--- src/rtl/sensor_access_scheduler_if.sv ---
// Handshake bundle between the request decoder, the DHT11 front end and the UART response path.
interface sensor_access_scheduler_if;
  logic        req_valid;
  logic [7:0]  req_code;
  logic        req_ready;
  logic        sensor_start;
  logic        sensor_done;
  logic        sensor_error;
  logic [39:0] sensor_data;
  logic        resp_valid;
  logic        resp_ready;
  logic [7:0]  resp_code;
  logic [7:0]  resp_value;
  logic        busy;

  modport master (
    output req_valid, req_code, sensor_done, sensor_error, sensor_data, resp_ready,
    input  req_ready, sensor_start, resp_valid, resp_code, resp_value, busy
  );

  modport slave (
    input  req_valid, req_code, sensor_done, sensor_error, sensor_data, resp_ready,
    output req_ready, sensor_start, resp_valid, resp_code, resp_value, busy
  );
endinterface

--- src/rtl/sensor_access_scheduler.sv ---
// Arbitrates DHT11 reads between client one-shots and continuous monitoring,
// enforcing the inter-read gap and access timeout, and emits one response per access/command.
module sensor_access_scheduler #(
  parameter int unsigned MIN_GAP_CYCLES = 100_000_000,
  parameter int unsigned TIMEOUT_CYCLES = 5_000_000
) (
  input logic                      clock,
  input logic                      reset_n,
  sensor_access_scheduler_if.slave bus
);

  localparam int unsigned GAP_W = $clog2(MIN_GAP_CYCLES + 1);
  localparam int unsigned TO_W  = $clog2(TIMEOUT_CYCLES);
  localparam logic [GAP_W-1:0] GAP_LOAD = GAP_W'(MIN_GAP_CYCLES);
  localparam logic [TO_W-1:0]  TO_LAST  = TO_W'(TIMEOUT_CYCLES - 1);

  typedef enum logic [2:0] {S_IDLE, S_HOLDOFF, S_START, S_WAIT, S_RESPOND} state_t;
  typedef enum logic [1:0] {MODE_OFF = 2'b00, MODE_TEMP = 2'b01, MODE_HUM = 2'b10} mode_t;

  state_t           state, state_d;
  mode_t            mode, mode_d;
  logic [GAP_W-1:0] gap_cnt;
  logic [TO_W-1:0]  to_cnt;
  logic             run;
  logic             tag_hum, tag_hum_d, tag_cont, tag_cont_d;
  logic [7:0]       code_q, value_q, code_d, value_d;
  logic             cap, wait_exit;

  logic [7:0] hum_int, hum_dec, temp_int, temp_dec, csum, sum_b;
  logic       csum_ok;

  assign hum_int  = bus.sensor_data[39:32];
  assign hum_dec  = bus.sensor_data[31:24];
  assign temp_int = bus.sensor_data[23:16];
  assign temp_dec = bus.sensor_data[15:8];
  assign csum     = bus.sensor_data[7:0];
  assign sum_b    = hum_int + hum_dec + temp_int + temp_dec;
  assign csum_ok  = (sum_b == csum);

  // run holds req_ready low until the first edge after reset release
  assign bus.req_ready    = (state == S_IDLE) && run;
  assign bus.sensor_start = (state == S_START);
  assign bus.resp_valid   = (state == S_RESPOND);
  assign bus.resp_code    = code_q;
  assign bus.resp_value   = value_q;
  assign bus.busy         = (state != S_IDLE);

  always_comb begin
    state_d    = state;
    mode_d     = mode;
    tag_hum_d  = tag_hum;
    tag_cont_d = tag_cont;
    cap        = 1'b0;
    wait_exit  = 1'b0;
    code_d     = '0;
    value_d    = '0;
    case (state)
      S_IDLE: begin
        if (run && bus.req_valid) begin
          case (bus.req_code)
            8'h01, 8'h02: begin
              state_d    = S_HOLDOFF;
              tag_cont_d = 1'b0;
              tag_hum_d  = (bus.req_code == 8'h02);
            end
            8'h03: begin mode_d = MODE_TEMP; cap = 1'b1; code_d = 8'h0A; state_d = S_RESPOND; end
            8'h04: begin mode_d = MODE_HUM;  cap = 1'b1; code_d = 8'h0B; state_d = S_RESPOND; end
            8'h05: begin mode_d = MODE_OFF;  cap = 1'b1; code_d = 8'h0C; state_d = S_RESPOND; end
            default: begin
              cap     = 1'b1;
              code_d  = 8'hEF;
              value_d = bus.req_code;
              state_d = S_RESPOND;
            end
          endcase
        end else if (run && mode != MODE_OFF && gap_cnt == '0) begin
          state_d    = S_START;
          tag_cont_d = 1'b1;
          tag_hum_d  = (mode == MODE_HUM);
        end
      end
      S_HOLDOFF: if (gap_cnt == '0) state_d = S_START;
      S_START:   state_d = S_WAIT;
      S_WAIT: begin
        wait_exit = bus.sensor_done || bus.sensor_error || (to_cnt == TO_LAST);
        if (wait_exit) begin
          cap     = 1'b1;
          state_d = S_RESPOND;
          code_d  = 8'h1F;
          if (bus.sensor_done) begin
            if (!csum_ok)     value_d = 8'h02;
            else if (tag_hum) begin code_d = tag_cont ? 8'h0B : 8'h08; value_d = hum_int;  end
            else              begin code_d = tag_cont ? 8'h0A : 8'h09; value_d = temp_int; end
          end else if (bus.sensor_error) begin
            value_d = 8'h01;
          end
        end
      end
      S_RESPOND: if (bus.resp_ready) state_d = S_IDLE;
      default:   state_d = S_IDLE;
    endcase
  end

  always_ff @(posedge clock or negedge reset_n) begin
    if (!reset_n) begin
      state    <= S_IDLE;
      mode     <= MODE_OFF;
      run      <= 1'b0;
      tag_hum  <= 1'b0;
      tag_cont <= 1'b0;
      code_q   <= '0;
      value_q  <= '0;
      gap_cnt  <= '0;
      to_cnt   <= '0;
    end else begin
      state    <= state_d;
      mode     <= mode_d;
      run      <= 1'b1;
      tag_hum  <= tag_hum_d;
      tag_cont <= tag_cont_d;
      if (cap) begin
        code_q  <= code_d;
        value_q <= value_d;
      end
      if (wait_exit)           gap_cnt <= GAP_LOAD;
      else if (gap_cnt != '0)  gap_cnt <= gap_cnt - GAP_W'(1);
      if (state == S_START)     to_cnt <= '0;
      else if (state == S_WAIT) to_cnt <= to_cnt + TO_W'(1);
    end
  end

endmodule

--- src/flat_wrapper.sv ---
// flat-port wrapper written by rule: the top's interface ports become plain ports
module sensor_access_scheduler_flat 
#(
  parameter int unsigned MIN_GAP_CYCLES = 100_000_000,
  parameter int unsigned TIMEOUT_CYCLES = 5_000_000
)
  (clock, reset_n, bus_req_valid, bus_req_code, bus_sensor_done, bus_sensor_error, bus_sensor_data, bus_resp_ready, bus_req_ready, bus_sensor_start, bus_resp_valid, bus_resp_code, bus_resp_value, bus_busy);
  sensor_access_scheduler_if bus_i ();
  input logic clock;
  input logic reset_n;
  input wire logic [$bits(bus_i.req_valid)-1:0] bus_req_valid;
  input wire logic [$bits(bus_i.req_code)-1:0] bus_req_code;
  input wire logic [$bits(bus_i.sensor_done)-1:0] bus_sensor_done;
  input wire logic [$bits(bus_i.sensor_error)-1:0] bus_sensor_error;
  input wire logic [$bits(bus_i.sensor_data)-1:0] bus_sensor_data;
  input wire logic [$bits(bus_i.resp_ready)-1:0] bus_resp_ready;
  output wire logic [$bits(bus_i.req_ready)-1:0] bus_req_ready;
  output wire logic [$bits(bus_i.sensor_start)-1:0] bus_sensor_start;
  output wire logic [$bits(bus_i.resp_valid)-1:0] bus_resp_valid;
  output wire logic [$bits(bus_i.resp_code)-1:0] bus_resp_code;
  output wire logic [$bits(bus_i.resp_value)-1:0] bus_resp_value;
  output wire logic [$bits(bus_i.busy)-1:0] bus_busy;
  assign bus_i.req_valid = bus_req_valid;
  assign bus_i.req_code = bus_req_code;
  assign bus_i.sensor_done = bus_sensor_done;
  assign bus_i.sensor_error = bus_sensor_error;
  assign bus_i.sensor_data = bus_sensor_data;
  assign bus_i.resp_ready = bus_resp_ready;
  assign bus_req_ready = bus_i.req_ready;
  assign bus_sensor_start = bus_i.sensor_start;
  assign bus_resp_valid = bus_i.resp_valid;
  assign bus_resp_code = bus_i.resp_code;
  assign bus_resp_value = bus_i.resp_value;
  assign bus_busy = bus_i.busy;
  sensor_access_scheduler #(.MIN_GAP_CYCLES(MIN_GAP_CYCLES), .TIMEOUT_CYCLES(TIMEOUT_CYCLES)) u_core (.clock(clock), .reset_n(reset_n), .bus(bus_i));
endmodule
--- config.mk ---
export PLATFORM = asap7
export DESIGN_NAME = sensor_access_scheduler_flat
export DESIGN_NICKNAME = d
export VERILOG_FILES = /design/src/rtl/sensor_access_scheduler_if.sv /design/src/rtl/sensor_access_scheduler.sv /design/src/flat_wrapper.sv
export SDC_FILE = /design/constraint.sdc
export NUM_CORES = 1
export LEC_CHECK = 0
export BUFFER_PORTS_ARGS = -buffer_cell BUFx4_ASAP7_75t_R
export CAP_MARGIN = 30
export CORE_AREA = 1 1 12.8 13
export CORNER = TC
export DETAILED_ROUTE_END_ITERATION = 10
export DIE_AREA = 0 0 13.8 14
export HOLD_SLACK_MARGIN = 3.0
export PLACE_DENSITY = 0.69
export SYNTH_ARGS = -nofsm -noshare
export SYNTH_HDL_FRONTEND = slang
export SYNTH_SLANG_ARGS = --single-unit
export TNS_END_PERCENT = 50
--- constraint.sdc ---
# times in ps, capacitances in fF
create_clock -name clock -period 1195 [get_ports clock]
set_input_delay 59.75 -clock clock [delete_from_list [all_inputs] [get_ports clock]]
set_output_delay 59.75 -clock clock [all_outputs]
set_load 0.5 [all_outputs]
# [Word level (Yosys, flattened, before mapping)]
# Index checks and enable logic that the tools add are counted.
[op_classes] add_sub_neg=5 mul=0 n_div=0 magnitude_cmp=0 n_eq_ne=17 shift=0 mux=40 n_bitwise=0 reduce_logical=20
[ops] cell="2-to-1 mux 8 bit" n=11
[ops] cell="2-to-1 mux 27 bit" n=2
[ops] cell="2-to-1 mux 23 bit" n=2
[ops] cell="case mux 8 bit (2 select lines)" n=2
[ops] cell="case mux 8 bit (4 select lines)" n=1
[ops] cell="zero test 27 bit" n=1
[ops] cell="nonzero test 27 bit" n=1
[ops] cell="subtractor 27 x 1 -> 27 bit (second input constant)" n=1
[ops] cell="adder 8 bit" n=3
[ops] cell="adder 23 x 1 -> 23 bit (second input constant)" n=1
[ops] cell="equality test 23 bit (second input constant)" n=1
[ops] cell="2-to-1 mux 3 bit" n=6
[ops] cell="equality test 8 x 2 -> 1 bit (second input constant)" n=2
[ops] cell="equality test 8 x 3 -> 1 bit (second input constant)" n=2
[ops] cell="case mux 3 bit (5 select lines)" n=1
[ops] cell="2-to-1 mux 1 bit" n=11
[ops] cell="equality test 8 x 1 -> 1 bit (second input constant)" n=1
[ops] cell="equality test 8 bit" n=1
[ops] cell="nonzero test 2 bit" n=4
[ops] cell="equality test 3 x 2 -> 1 bit (second input constant)" n=2
[ops] cell="case mux 2 bit (3 select lines)" n=1
[ops] cell="AND reduction 3 bit" n=2
[ops] cell="nonzero test 3 bit" n=2
[ops] cell="OR reduction 5 bit" n=1
[ops] cell="other kinds (13)" n=20
[totals] register_bits=74 latchBits=0 ramBits=0 rom_bits=0 in_bits=54 out_inout_bits=20 wordCells=91 memories=0

# [Longest topological paths before layout]
# Gate-level depths: netlist (run 1).
[depth] ltp_word=8 ltp_mapped=11 depth_no_buf=11

# [Worst setup path before layout (run 1)]
# No wires, ideal clock.
[synth_timing] kind="input to register" startpoint="input port bus_sensor_data[18]" endpoint="register u_core.value_q[0] (netlist: u_core.bus.resp_value[0])" setup_ps=21.5 arrival_ps=451.9 required_ps=1173.5 path_slack_ps=721.6 cell_stages=11 path_buffers=0 cell_sequence="FAx1 INVx1 FAx1 FAx1 INVx1 MAJx2 MAJx2 XOR2x2 AND3x1 AND4x1 AO221x1"
[synth_between] elab_chain_cells=7
[synth_lines] item="start: declaration" line="flat_wrapper.sv:15" source="input wire logic [$bits(bus_i.sensor_data)-1:0] bus_sensor_data;"
[synth_lines] item="adder 8 bit (2 in a row)" line="sensor_access_scheduler.sv:37" source="assign sum_b = hum_int + hum_dec + temp_int + temp_dec;"
[synth_lines] item="equality test 8 bit" line="sensor_access_scheduler.sv:38" source="assign csum_ok = (sum_b == csum);"
[synth_lines] item="2-to-1 mux 8 bit" line="sensor_access_scheduler.sv:91" source="if (!csum_ok) value_d = 8'h02;"
[synth_lines] item="2-to-1 mux 8 bit" line="sensor_access_scheduler.sv:90" source="if (bus.sensor_done) begin"
[synth_lines] item="2-to-1 mux 8 bit" line="sensor_access_scheduler.sv:86" source="if (wait_exit) begin"
[synth_lines] item="case mux 8 bit (2 select lines)" line="sensor_access_scheduler.sv:57" source="case (state)"
[synth_lines] item="end signal: assignment" line="sensor_access_scheduler.sv:123" source="value_q <= value_d;"
[synth_lines] item="end: declaration" line="sensor_access_scheduler.sv:26" source="logic [7:0] code_q, value_q, code_d, value_d;"
# Every way passes these cells.
# A chain may end at the register's enable or synchronous reset.

# [Worst setup path in the final report (run 1)]
# Ends and elaborated chain as after synthesis.

==> out/metrics.yaml, run 1 <==
pwr:
  power.internal_uw: 180
  p_seq_share_pct: 32.7
  p_sw_uw: 105
  finalPower_uw: 285
  power.density_nw_per_um2: 3460
  switching_share_pct: 36.9
  total_leakage_power_uw: 0.0587
  peakVddDrop_uv: 770
  power_frac_comb_pct: 50.5
  clock_power_share_pct: 16.8
clock_tree:
  holdBufCountCts: 0
  cts_root_buffer: "BUFx4"
  clk_pin_slew_ps: 22
  ctsResizeCount: 0
  clockBufferDepth: 2
  postCtsSetupRepairBufs: 0
  cts-htree-levels: 3
  cts_tree: "done"
  clk_latency_ps: 64
  cts_made_buffers: 9
  cts.sinks: 72
routing:
  via_per_inst: 6.68
  wl_per_cell_um: 1.79
  dr.pass1.iters: 6
  postRouteWirelength_um: 1270
  num_vias: 4743
  drt_iter0_drc: 84
  ant_nets: 0
  drc: 0
timing:
  fmax_ghz: 2.14
  period_minus_slack_ps: 467
  max_slew_margin_pct: 35.4
  holdWs_ps: 21.6
  period_share_pct: 39.1
  hold_violations: 0
  fin_ws_ps: 728
  setup_viol: 0
  totalNegativeSetupSlack_ps: 0
  rsz0062_at_grt: "false"
  drv_slew: 0
  max_slew.worst_pin.slew_ps: 207
  finClkSkew_ps: 5.01
critical_path:
  reg2reg_from: "u_core.to_cnt[0]$_DFFE_PN0P_"
  cp-startpoint: "bus_sensor_data[18]"
  reg2reg_slack_ps: 774
  rr_worst_depth: 7
  worstPathMaxFanout: 6
  worst_setup_path_start_kind: "primary input"
  worstSetupEndpoint: "u_core.bus.resp_value[0]$_DFFE_PN0P_"
  required_ps: 1240
  end_kind: "register"
  r2r_end: "u_core.to_cnt[22]$_DFFE_PN0P_"
  path_class: "primary input to register"
  crit_arrival_ps: 512
place:
  numPortBuffers: 73
  hpwl_um: 980
  dp_slack_ps: 659
  gp_congestion: 0.543
floorplan:
  io_pins: 74
  die_h_um: 14
  start_util_pct: 48.9
  dieWidth_um: 13.8
  core_um2: 140
  num_rows: 44
  die_area_um2: 193
cells_and_area:
  layout-drive-gt1-share_pct: 32.6
  fin_nets: 687
  area_delta_synth_final_pct: 20.1
  n_antenna_cell: 0
logic_synthesis:
  synth_cells: 477
  ys_seq_area_share_pct: 39.9
  synth-main-ff-cell: "DFFASRHQNx1"
  synth_seq_cells: 72
  synth_warnings: 1
  avgSynthCellArea_um2: 0.143
  ys_types: 33
  async_reset_ff_share_pct: 100
  synth.cell_area_um2: 68.4
global_route:
  gr-usage-m2_pct: 18.1
  grt-ovfl-total: 0
  grtUsageTotal_pct: 8.26
  grt_use_m3_pct: 16.4
  grt_pass1_wl_um: 2090
  grt_max_degree: 73
  grt_pass1_vias: 4599
  gr-usage-m4_pct: 3.03
  busiest_layer: "M2"
hold_path:
  hp-class: "primary input to async pin"
run:
  drv_cap: 0
status:
  status: "finished, final reports clean"
registers in the layout (all words and copies together), names as in the netlist:
name / cells
u_core.gap_cnt: 27
u_core.run: 1
u_core.to_cnt: 23
u_core.tag_cont: 1
u_core.tag_hum: 1
u_core.bus.resp_code: 6
u_core.bus.resp_value: 8
u_core.state: 3
u_core.mode: 2
layer usage:
metal,part of all wire [%],vias to the layer above,routed length (um)
M2,36,2595,463
M4,9.0,70,114
M6,0,0,0
M7,0,-,0
M5,4.8,0,61
M1,-,1810,-
M3,50,268,630
how the worst min path moves through the flow:
stage | start | endpoint | slack (ps) | cells past startpoint
final | reset_n | u_core.to_cnt[16]$_DFFE_PN0P_ | 22 | 1
after global routing | bus_req_code[7] | u_core.bus.resp_value[7]$_DFFE_PN0P_ | 20 | 3
after CTS | bus_req_code[7] | u_core.bus.resp_value[7]$_DFFE_PN0P_ | 22 | 3
after detailed placement | u_core.bus.resp_code[3]$_DFFE_PN0P_ | u_core.bus.resp_code[3]$_DFFE_PN0P_ | 57 | 1
after global placement | u_core.bus.resp_code[3]$_DFFE_PN0P_ | u_core.bus.resp_code[3]$_DFFE_PN0P_ | 56 | 1
after floorplan | reset_n | u_core.bus.resp_code[0]$_DFFE_PN0P_ | 39 | 0
through the flow:
| step | area, um2 | util, % | cells |
|---|---|---|---|
| after floorplan | 71.5 | - | 549 |
| after global placement | 80.5 | 57.6 | 696 |
| after detailed placement | 80.5 | 57.6 | 696 |
| after CTS | 82.2 | 58.8 | 710 |
| after global routing | 82.2 | 58.8 | 710 |
| final | 82.2 | 58.8 | 710 |
layout make-up:
| type | count | area [um2] |
|---|---|---|
| fillers | 725 | 57.7 |
| multi-input cells | 336 | 37.7 |
| flip-flops and latches | 72 | 27.3 |
| repair buffers | 73 | 7.45 |
| tie cells | 73 | 3.19 |
| well taps | 88 | 2.57 |
| inverters | 54 | 2.36 |
| clock buffers | 12 | 1.47 |
| clock inverters | 2 | 0.160 |
power by group through the flow:
stage               Combinational [uW]  Sequential (uW)  Clock (uW)
floorplan                          119             89.1           0
global placement                   143             94.4           0
detailed placement                 144             94.7           0
CTS                                145             93.0        48.4
global route                       151             94.2        50.5
finish                             144             93.0        47.8
logic make-up after synthesis:
logic type / count (synthesis) / synth area share [%]
and+or+nand+nor: 178 / 24.3
buffers and inverters: 68 / 4.95
other: 1 / 0.0640
DFF: 72 / 39.9
adders and majority gates: 16 / 4.56
xor gates and xnor gates: 47 / 11.0
AOI/OAI and AO/OA: 95 / 15.2
synth_stat cells (12+ instances only):
| master | number | area (um2) |
|---|---|---|
| AND2x2 | 32 | 2.80 |
| AND3x1 | 34 | 2.97 |
| AO21x1 | 29 | 2.54 |
| BUFx2 | 14 | 1.02 |
| DFFASRHQNx1 | 72 | 27.3 |
| FAx1 | 14 | 2.86 |
| INVx1 | 54 | 2.36 |
| NAND2x1 | 33 | 2.89 |
| NOR2x1 | 13 | 1.14 |
| OA21x2 | 18 | 1.84 |
| OAI21x1 | 15 | 1.75 |
| OR3x1 | 17 | 1.49 |
| OR4x1 | 12 | 1.22 |
| XNOR2x2 | 27 | 4.33 |
| XOR2x2 | 19 | 3.05 |
worst max-delay path, stage by stage:
cell and delay (ps):
BUFx4 24, FAx1 40, INVx1 18, FAx1 91, FAx1 55, INVx1 18
MAJx2 31, MAJx2 31, XOR2x2 37, AND3x1 25, AND4x1 47, AO221x1 34
placed cells by master (no fill, tap or decap), types with 5 or more instances in the layout:
master / n
AND5x1: 5
FAx1: 14
DFFASRHQNx1: 72
TIEHIx1: 73
INVx1: 54
OR5x1: 7
BUFx4: 82
OR3x1: 17
AO22x1: 10
AO21x1: 29
XNOR2x2: 27
AND4x1: 10
OR2x2: 10
AOI21x1: 8
NAND2x1: 33
XOR2x2: 19
NOR2x1: 13
OAI21x1: 15
AND2x2: 32
OR4x1: 12
OA21x2: 18
AND3x1: 34
Power figures use the tool's default switching activity.
==> run 2: changes to the inputs <==
Clock period 1195 ps to 480 ps, I/O delays scaled along.
==> run 2 against run 1 <==
Against the previous run:
- first-iteration DRC count shrank 7.1%
- sequential share of layout area shrank 0.46 points
- register-to-register slack lost 710 ps
- worst setup slack lost 680 ps
- critical path depth is the same
- via count grew 2.8%
- core utilization grew 0.83 points
- cell area grew 1.4%
- non-clock buffer count grew 13
- global-route usage shrank 0.096 points
- sequential cell count is the same
- worst hold slack lost 18 ps
- critical endpoint unchanged
- largest power group unchanged
- highest routed layer unchanged
==> out/metrics.yaml, run 2 (same netlist as run 1, synthesis figures left out) <==
timing:
  totalNegativeSetupSlack_ps: 0  # unchanged
  rsz0062_at_grt: "false"  # unchanged
  setup_viol: 0  # unchanged
  hold_violations: 0  # unchanged
  finClkSkew_ps: 4.79  # was 5.01 ps
  max_slew_margin_pct: 35.1  # was 35.4%
  period_minus_slack_ps: 436
  fmax_ghz: 2.29
  period_share_pct: 90.9
  drv_slew: 0  # unchanged
  holdWs_ps: 3.40  # was 21.6 ps
  max_slew.worst_pin.slew_ps: 208  # was 207 ps
floorplan:
  die_area_um2: 193  # unchanged
  die_h_um: 14  # unchanged
  start_util_pct: 48.9  # unchanged
  io_pins: 74  # unchanged
  dieWidth_um: 13.8  # unchanged
  num_rows: 44  # unchanged
  core_um2: 140  # unchanged
critical_path:
  cpMaxStageDelayCell: "FAx1"  # unchanged
  worstPathMaxFanout: 6  # unchanged
  critPathTopFamily: "adder cells"  # unchanged
  crit_buf_inv: 3  # unchanged
  path_class: "primary input to register"  # unchanged
  crit_arrival_ps: 480  # was 512 ps
  cp_common_cell: "FAx1"  # unchanged
  worst_setup_path_start_kind: "primary input"  # unchanged
  critical_path.cell_chain: "BUFx4 > FAx1 > INVx1 > FAx1 > FAx1 > INVx1 > MAJx2 > MAJx2 > XOR2x2 > AND3x1 > AND4x1 > AO221x1"  # unchanged
  end_kind: "register"  # unchanged
  required_ps: 524  # was 1240 ps
  max_stage_delay_ps: 92  # was 91 ps
routing:
  postRouteWirelength_um: 1270  # about the same
  dr.pass1.iters: 4  # was 6
  ant_nets: 0  # unchanged
  drc: 0  # unchanged
  via_per_inst: 6.73  # was 6.68
  num_vias: 4877  # was 4743
  drt_iter0_drc: 78  # was 84
  wl_per_cell_um: 1.75  # was 1.79 um
cells_and_area:
  layout-drive-gt1-share_pct: 34.2  # was 32.6%
  fin_nets: 700  # was 687
  largest_reg_flops: 27  # unchanged
  design_area_um2: 83.3  # was 82.2 um2
  final_cell_mix: "BUFx4 (82), TIEHIx1 (73), DFFASRHQNx1 (72), INVx1 (54), AND3x1 (34)"  # unchanged
  n_antenna_cell: 0  # unchanged
  top_register: "u_core.gap_cnt"  # unchanged
  area_delta_synth_final_pct: 21.8  # was 20.1%
  final_common_cell: "BUFx4"  # unchanged
clock_tree:
  cts-htree-levels: 3  # unchanged
  clockBufferDepth: 2  # unchanged
  cts_made_buffers: 9  # unchanged
  cts_root_buffer: "BUFx4"  # unchanged
  clk_latency_ps: 64  # about the same
  cts.sinks: 72  # unchanged
  clk_pin_slew_ps: 22  # about the same
  cts_tree: "done"  # unchanged
  ctsResizeCount: 0  # unchanged
global_route:
  grt_max_degree: 73  # unchanged
  grt_pass1_vias: 4615  # was 4599
  grt_pass1_wl_um: 2050  # was 2090 um
  grt-ovfl-total: 0  # unchanged
  grtUsageTotal_pct: 8.16  # was 8.26%
pwr:
  finalPower_uw: 720  # was 285 uW
  power.density_nw_per_um2: 8640  # was 3460 nW/um2
  total_leakage_power_uw: 0.0598  # was 0.0587 uW
  peakVddDrop_uv: 2280  # was 770 uV
place:
  hpwl_um: 983  # was 980 um
  gp_congestion: 0.545  # was 0.543
  numPortBuffers: 73  # unchanged
  placed_area_um2: 80.6  # was 80.5 um2
status:
  status: "finished, final reports clean"  # unchanged
run:
  drv_cap: 0  # unchanged
hold_path:
  hp-class: "primary input to async pin"  # unchanged
[run 2: changes by cell type in the layout (fill, tap and decap cells not counted), sizes merged]
cell and change:
INV +1, BUF +14
[run 2: routing by layer]
metal  vias to the layer above  track usage, %  wire length [um]
M5                           0            2.91                56
M6                           0               0                 0
M3                         263            16.8               644
M4                          68            2.93               115
M7                           -               0                 0
M2                        2708            17.3               450
M1                        1838               -                 -
[run 2: cell type report]
type | instances | area [um2]
multi-input cells | 336 | 37.7
clock buffers | 13 | 1.57
well taps | 88 | 2.57
clock inverters | 3 | 0.262
flip-flops and latches | 72 | 27.3
fillers | 747 | 56.5
repair buffers | 86 | 8.41
tie cells | 73 | 3.19
inverters | 54 | 2.36
[run 2: report_power, final]
group | switching (uW) | internal, uW | total [uW]
Combinational | 164 | 198 | 362
Clock | 63.7 | 63.0 | 127
Sequential | 38.4 | 193 | 232
Total | 266 | 454 | 720
[run 2: repair_timing]
item                                    in CTS  in global routing
hold buffers                                 9                  3
setup buffers                                0                  0
endpoints found under the setup margin       0                  0
hold endpoints to repair                    79                  3
[run 2: final timing paths]
check	startpoint	end	slack [ps]	cells after the start
min	reset_n	u_core.gap_cnt[17]$_DFFE_PN0P_	3	2
min reg2reg	u_core.bus.resp_code[3]$_DFFE_PN0P_	u_core.bus.resp_code[3]$_DFFE_PN0P_	55	1
max	bus_sensor_data[18]	u_core.bus.resp_value[0]$_DFFE_PN0P_	44	12
max reg2reg	u_core.to_cnt[0]$_DFFE_PN0P_	u_core.to_cnt[22]$_DFFE_PN0P_	62	7
min in group clock	bus_sensor_data[35]	u_core.bus.resp_value[3]$_DFFE_PN0P_	9	3
max in group asynchronous	reset_n	u_core.gap_cnt[8]$_DFFE_PN0P_	429	2
[run 2: stage by stage]
stage	setup WS (ps)	utilization, %	std cells
after global routing	38.3	59.6	725
after CTS	49.2	59.4	722
final	43.7	59.6	725
after global placement	-8.54	57.7	697
after floorplan	42.4	-	549
after detailed placement	-21.5	57.7	697
==> run 3: changes to the inputs <==
Settings changed: ABC_AREA set to 1, CORE_AREA 1 1 12.8 13 to 1 1 13.4 13.6, DIE_AREA 0 0 13.8 14 to 0 0 14.4 14.6, PLACE_DENSITY 0.69 to 0.68.
==> run 3 against run 2 <==
Against the previous run:
- worst hold slack better by 2.3 ps
- via count up 6.0%
- synthesized area is 9.0% higher
- power is 5.6% higher
- cell area rose by 8.6%
- clock power barely moved
- critical path depth grew 3
- synthesized cell count up 17%
- sequential power barely moved
==> out/metrics.yaml, run 3 <==
clock_tree:
  clockBufferDepth: 2  # unchanged
  cts_tree: "done"  # unchanged
  cts_made_buffers: 9  # unchanged
  cts_root_buffer: "BUFx4"  # unchanged
  cts-htree-levels: 3  # unchanged
  clk_pin_slew_ps: 23  # was 22 ps
  ctsResizeCount: 0  # unchanged
  cts.sinks: 72  # unchanged
  clk_latency_ps: 65  # was 64 ps
logic_synthesis:
  synth_comb_area_leader: "simple AND/OR/NAND/NOR gates"  # unchanged
  synthTopCellsByCount: "INVx1 (106), DFFASRHQNx1 (72), NAND2x1 (43)"  # was DFFASRHQNx1 (72), INVx1 (54), AND3x1 (34)
  synth_compound_area_share_pct: 17.6  # was 15.2%
  avgSynthCellArea_um2: 0.133  # was 0.143 um2
  ys_types: 34  # was 33
  synth_xor_area_share_pct: 7.10  # was 11.0%
  synth_warnings: 1  # unchanged
  yosys.area_share.simple_pct: 27.1  # was 24.3%
  synth.cell_area_um2: 74.6  # was 68.4 um2
  yosysTopAreaCell: "DFFASRHQNx1"  # unchanged
  async_reset_ff_share_pct: 100  # unchanged
  synth_seq_cells: 72  # unchanged
  synth-main-ff-cell: "DFFASRHQNx1"  # unchanged
  synth_cells: 560  # was 477
  ys_seq_area_share_pct: 36.6  # was 39.9%
  synth_most_common_cell: "INVx1"  # was DFFASRHQNx1
  synthTopCellsByArea: "DFFASRHQNx1 (37%), INVx1 (6.2%), XOR2x2 (6.0%)"  # was DFFASRHQNx1 (40%), XNOR2x2 (6.3%), XOR2x2 (4.5%)
  synthAdderAreaFrac_pct: 3.83  # was 4.56%
  yosysTopAreaCellShare_pct: 36.6  # was 39.9%
routing:
  postRouteWirelength_um: 1400  # was 1270 um
  via_per_inst: 6.27  # was 6.73
  drt_iter0_drc: 85  # was 78
  ant_nets: 0  # unchanged
  wl_per_cell_um: 1.70  # was 1.75 um
  dr.pass1.iters: 3  # was 4
  drc: 0  # unchanged
  num_vias: 5170  # was 4877
hold_path:
  hold_depth: 4
  min_to: "u_core.bus.resp_value[0]$_DFFE_PN0P_"
  hp-class: "primary input to register"  # was primary input to async pin
  min_from: "bus_sensor_error"
critical_path:
  crit_arrival_ps: 463  # was 480 ps
  path_class: "primary input to register"  # unchanged
  cp-startpoint: "bus_sensor_data[17]"  # was bus_sensor_data[18]
  rr_worst_depth: 13  # was 7
  critical_path.cell_chain: "BUFx4 > FAx1 > FAx1 > INVx1 > NOR2x1 > INVx1 > FAx1 > XOR2x2 > XOR2x2 > OR4x1 > NOR3x1 > NAND3x1 > OR2x2 > OAI21x1 > BUFx2"  # was BUFx4 > FAx1 > INVx1 > FAx1 > FAx1 > INVx1 > MAJx2 > MAJx2 > XOR2x2 > AND3x1 > AND4x1 > AO221x1
  max_stage_delay_ps: 57  # was 92 ps
  reg2reg_from: "u_core.gap_cnt[0]$_DFFE_PN0P_"  # was u_core.to_cnt[0]$_DFFE_PN0P_
  r2r_end: "u_core.gap_cnt[5]$_DFFE_PN0P_"  # was u_core.to_cnt[22]$_DFFE_PN0P_
  worstPathMaxFanout: 5  # was 6
  cp_common_cell: "FAx1"  # unchanged
  worst_setup_path_start_kind: "primary input"  # unchanged
  end_kind: "register"  # unchanged
  cpMaxStageDelayCell: "FAx1"  # unchanged
  required_ps: 525  # was 524 ps
  reg2reg_slack_ps: 76  # was 62 ps
timing:
  max_slew.worst_pin.slew_ps: 202  # was 208 ps
  hold_violations: 0  # unchanged
  period_minus_slack_ps: 418  # was 436 ps
  fmax_ghz: 2.39  # was 2.29 GHz
  finClkSkew_ps: 4.63  # was 4.79 ps
  drv_slew: 0  # unchanged
  totalNegativeSetupSlack_ps: 0  # unchanged
  max_slew_margin_pct: 36.7  # was 35.1%
  setup_viol: 0  # unchanged
  rsz0062_at_grt: "false"  # unchanged
  holdWs_ps: 5.70  # was 3.40 ps
  period_share_pct: 87.0  # was 90.9%
status:
  status: "finished, final reports clean"  # unchanged
cells_and_area:
  final_cell_mix: "INVx1 (106), BUFx4 (82), TIEHIx1 (73), DFFASRHQNx1 (72), NAND2x1 (43)"  # was BUFx4 (82), TIEHIx1 (73), DFFASRHQNx1 (72), INVx1 (54), AND3x1 (34)
  fin_nets: 796  # was 700
  top_register: "u_core.gap_cnt"  # unchanged
  fin_cells: 825  # was 725
  final_common_cell: "INVx1"  # was BUFx4
  multi_input_area_um2: 41.5  # was 37.7 um2
  n_antenna_cell: 0  # unchanged
  layout-drive-gt1-share_pct: 31.0  # was 34.2%
  n_fill_cell: 833  # was 747
  largest_reg_flops: 27  # unchanged
  register_area_um2: 27.3  # unchanged
  area_delta_synth_final_pct: 21.4  # was 21.8%
floorplan:
  die_area_um2: 210  # was 193 um2
  core_um2: 154  # was 140 um2
  start_util_pct: 48.6  # was 48.9%
  io_pins: 74  # unchanged
  die_h_um: 14.6  # was 14 um
  dieWidth_um: 14.4  # was 13.8 um
  num_rows: 46  # was 44
pwr:
  peakVddDrop_uv: 2090  # was 2280 uV
  power.density_nw_per_um2: 8400  # was 8640 nW/um2
  total_leakage_power_uw: 0.0666  # was 0.0598 uW
place:
  place_inst: 788  # was 697
  gp_congestion: 0.560  # was 0.545
  numPortBuffers: 73  # unchanged
  hpwl_um: 1110  # was 983 um
global_route:
  grtUsageTotal_pct: 8.70  # was 8.16%
  grt_pass1_wl_um: 2380  # was 2050 um
  grt-ovfl-total: 0  # unchanged
  grt_max_degree: 73  # unchanged
  grt_pass1_vias: 5068  # was 4615
run:
  drv_cap: 0  # unchanged
==> run 3: changes by cell type after synthesis, sizes merged, moves of 10 or more <==
cell / before / now
INV: 54 / 106
NOR2: 13 / 44
XNOR2: 28 / 5
NAND2: 33 / 49
OAI21: 15 / 31
AOI21: 8 / 19
AO22: 10 / 0
OR3: 17 / 7
OR4: 12 / 2
==> run 3: kinds of logic (layout without fill, tap and decap cells) <==
kind of cell | count (synthesis) | after routing
xor+xnor | 33 | 33
compound gates | 119 | 119
fa+ha+maj | 14 | 14
other cells | 1 | 73
simple gates | 202 | 202
flops | 72 | 72
buf+inv | 119 | 220
==> run 3: report_power, final <==
part | total (uW) | internal (uW) | switching, uW
logic | 399 | 195 | 204
registers | 232 | 195 | 36.9
clock network | 130 | 64.7 | 65.0
total | 760 | 454 | 306
==> run 3: worst max-delay path, delay by kind of cell <==
| kind | cells | cell delay (ps) |
|---|---|---|
| compound gates | 1 | 15 |
| fa+ha+maj | 3 | 138 |
| buf+inv | 4 | 85 |
| xor+xnor | 2 | 69 |
| simple gates | 5 | 130 |
==> run 3: cell type report <==
cell class	instances	share of cell area [%]
multi-input combinational	368	45.8
sequential	72	30.2
timing repair buffer	98	10.4
inverter	106	5.12
tie	73	3.53
tap	92	2.96
clock buffer	13	1.77
clock inverter	3	0.274
==> run 3: timing repair <==
item,CTS,global route
setup buffers,0,0
setup endpoints to repair,0,0
hold buffers,20,1
endpoints found under the hold margin,83,6
==> run 3: how the worst max path moves through the flow <==
stage	slack, ps	cells past startpoint	to
finish	62	15	u_core.bus.resp_value[3]$_DFFE_PN0P_
global route	49	13	u_core.bus.resp_value[4]$_DFFE_PN0P_
CTS	64	15	u_core.bus.resp_value[2]$_DFFE_PN0P_
detailed placement	9	12	u_core.bus.resp_value[2]$_DFFE_PN0P_
global placement	15	12	u_core.bus.resp_value[2]$_DFFE_PN0P_
floorplan	18	12	u_core.bus.resp_value[2]$_DFFE_PN0P_
==> run 3: stage by stage <==
stage	setup slack (ps)	total power [uW]	util [%]	instance area, um2
global route	49.2	794	58.9	90.5
floorplan	18.0	546	-	77.7
global placement	14.9	624	56.7	87.1
finish	62.4	760	58.9	90.5
detailed placement	8.58	629	56.7	87.1
CTS	64.4	766	58.9	90.4
==> run 3: layer usage <==
layer / routed length [um] / GRT usage, %
M5: 39 / 2.89
M4: 130 / 2.99
M3: 706 / 17.4
M2: 527 / 19.3
M7: 0 / 0
M6: 0 / 0
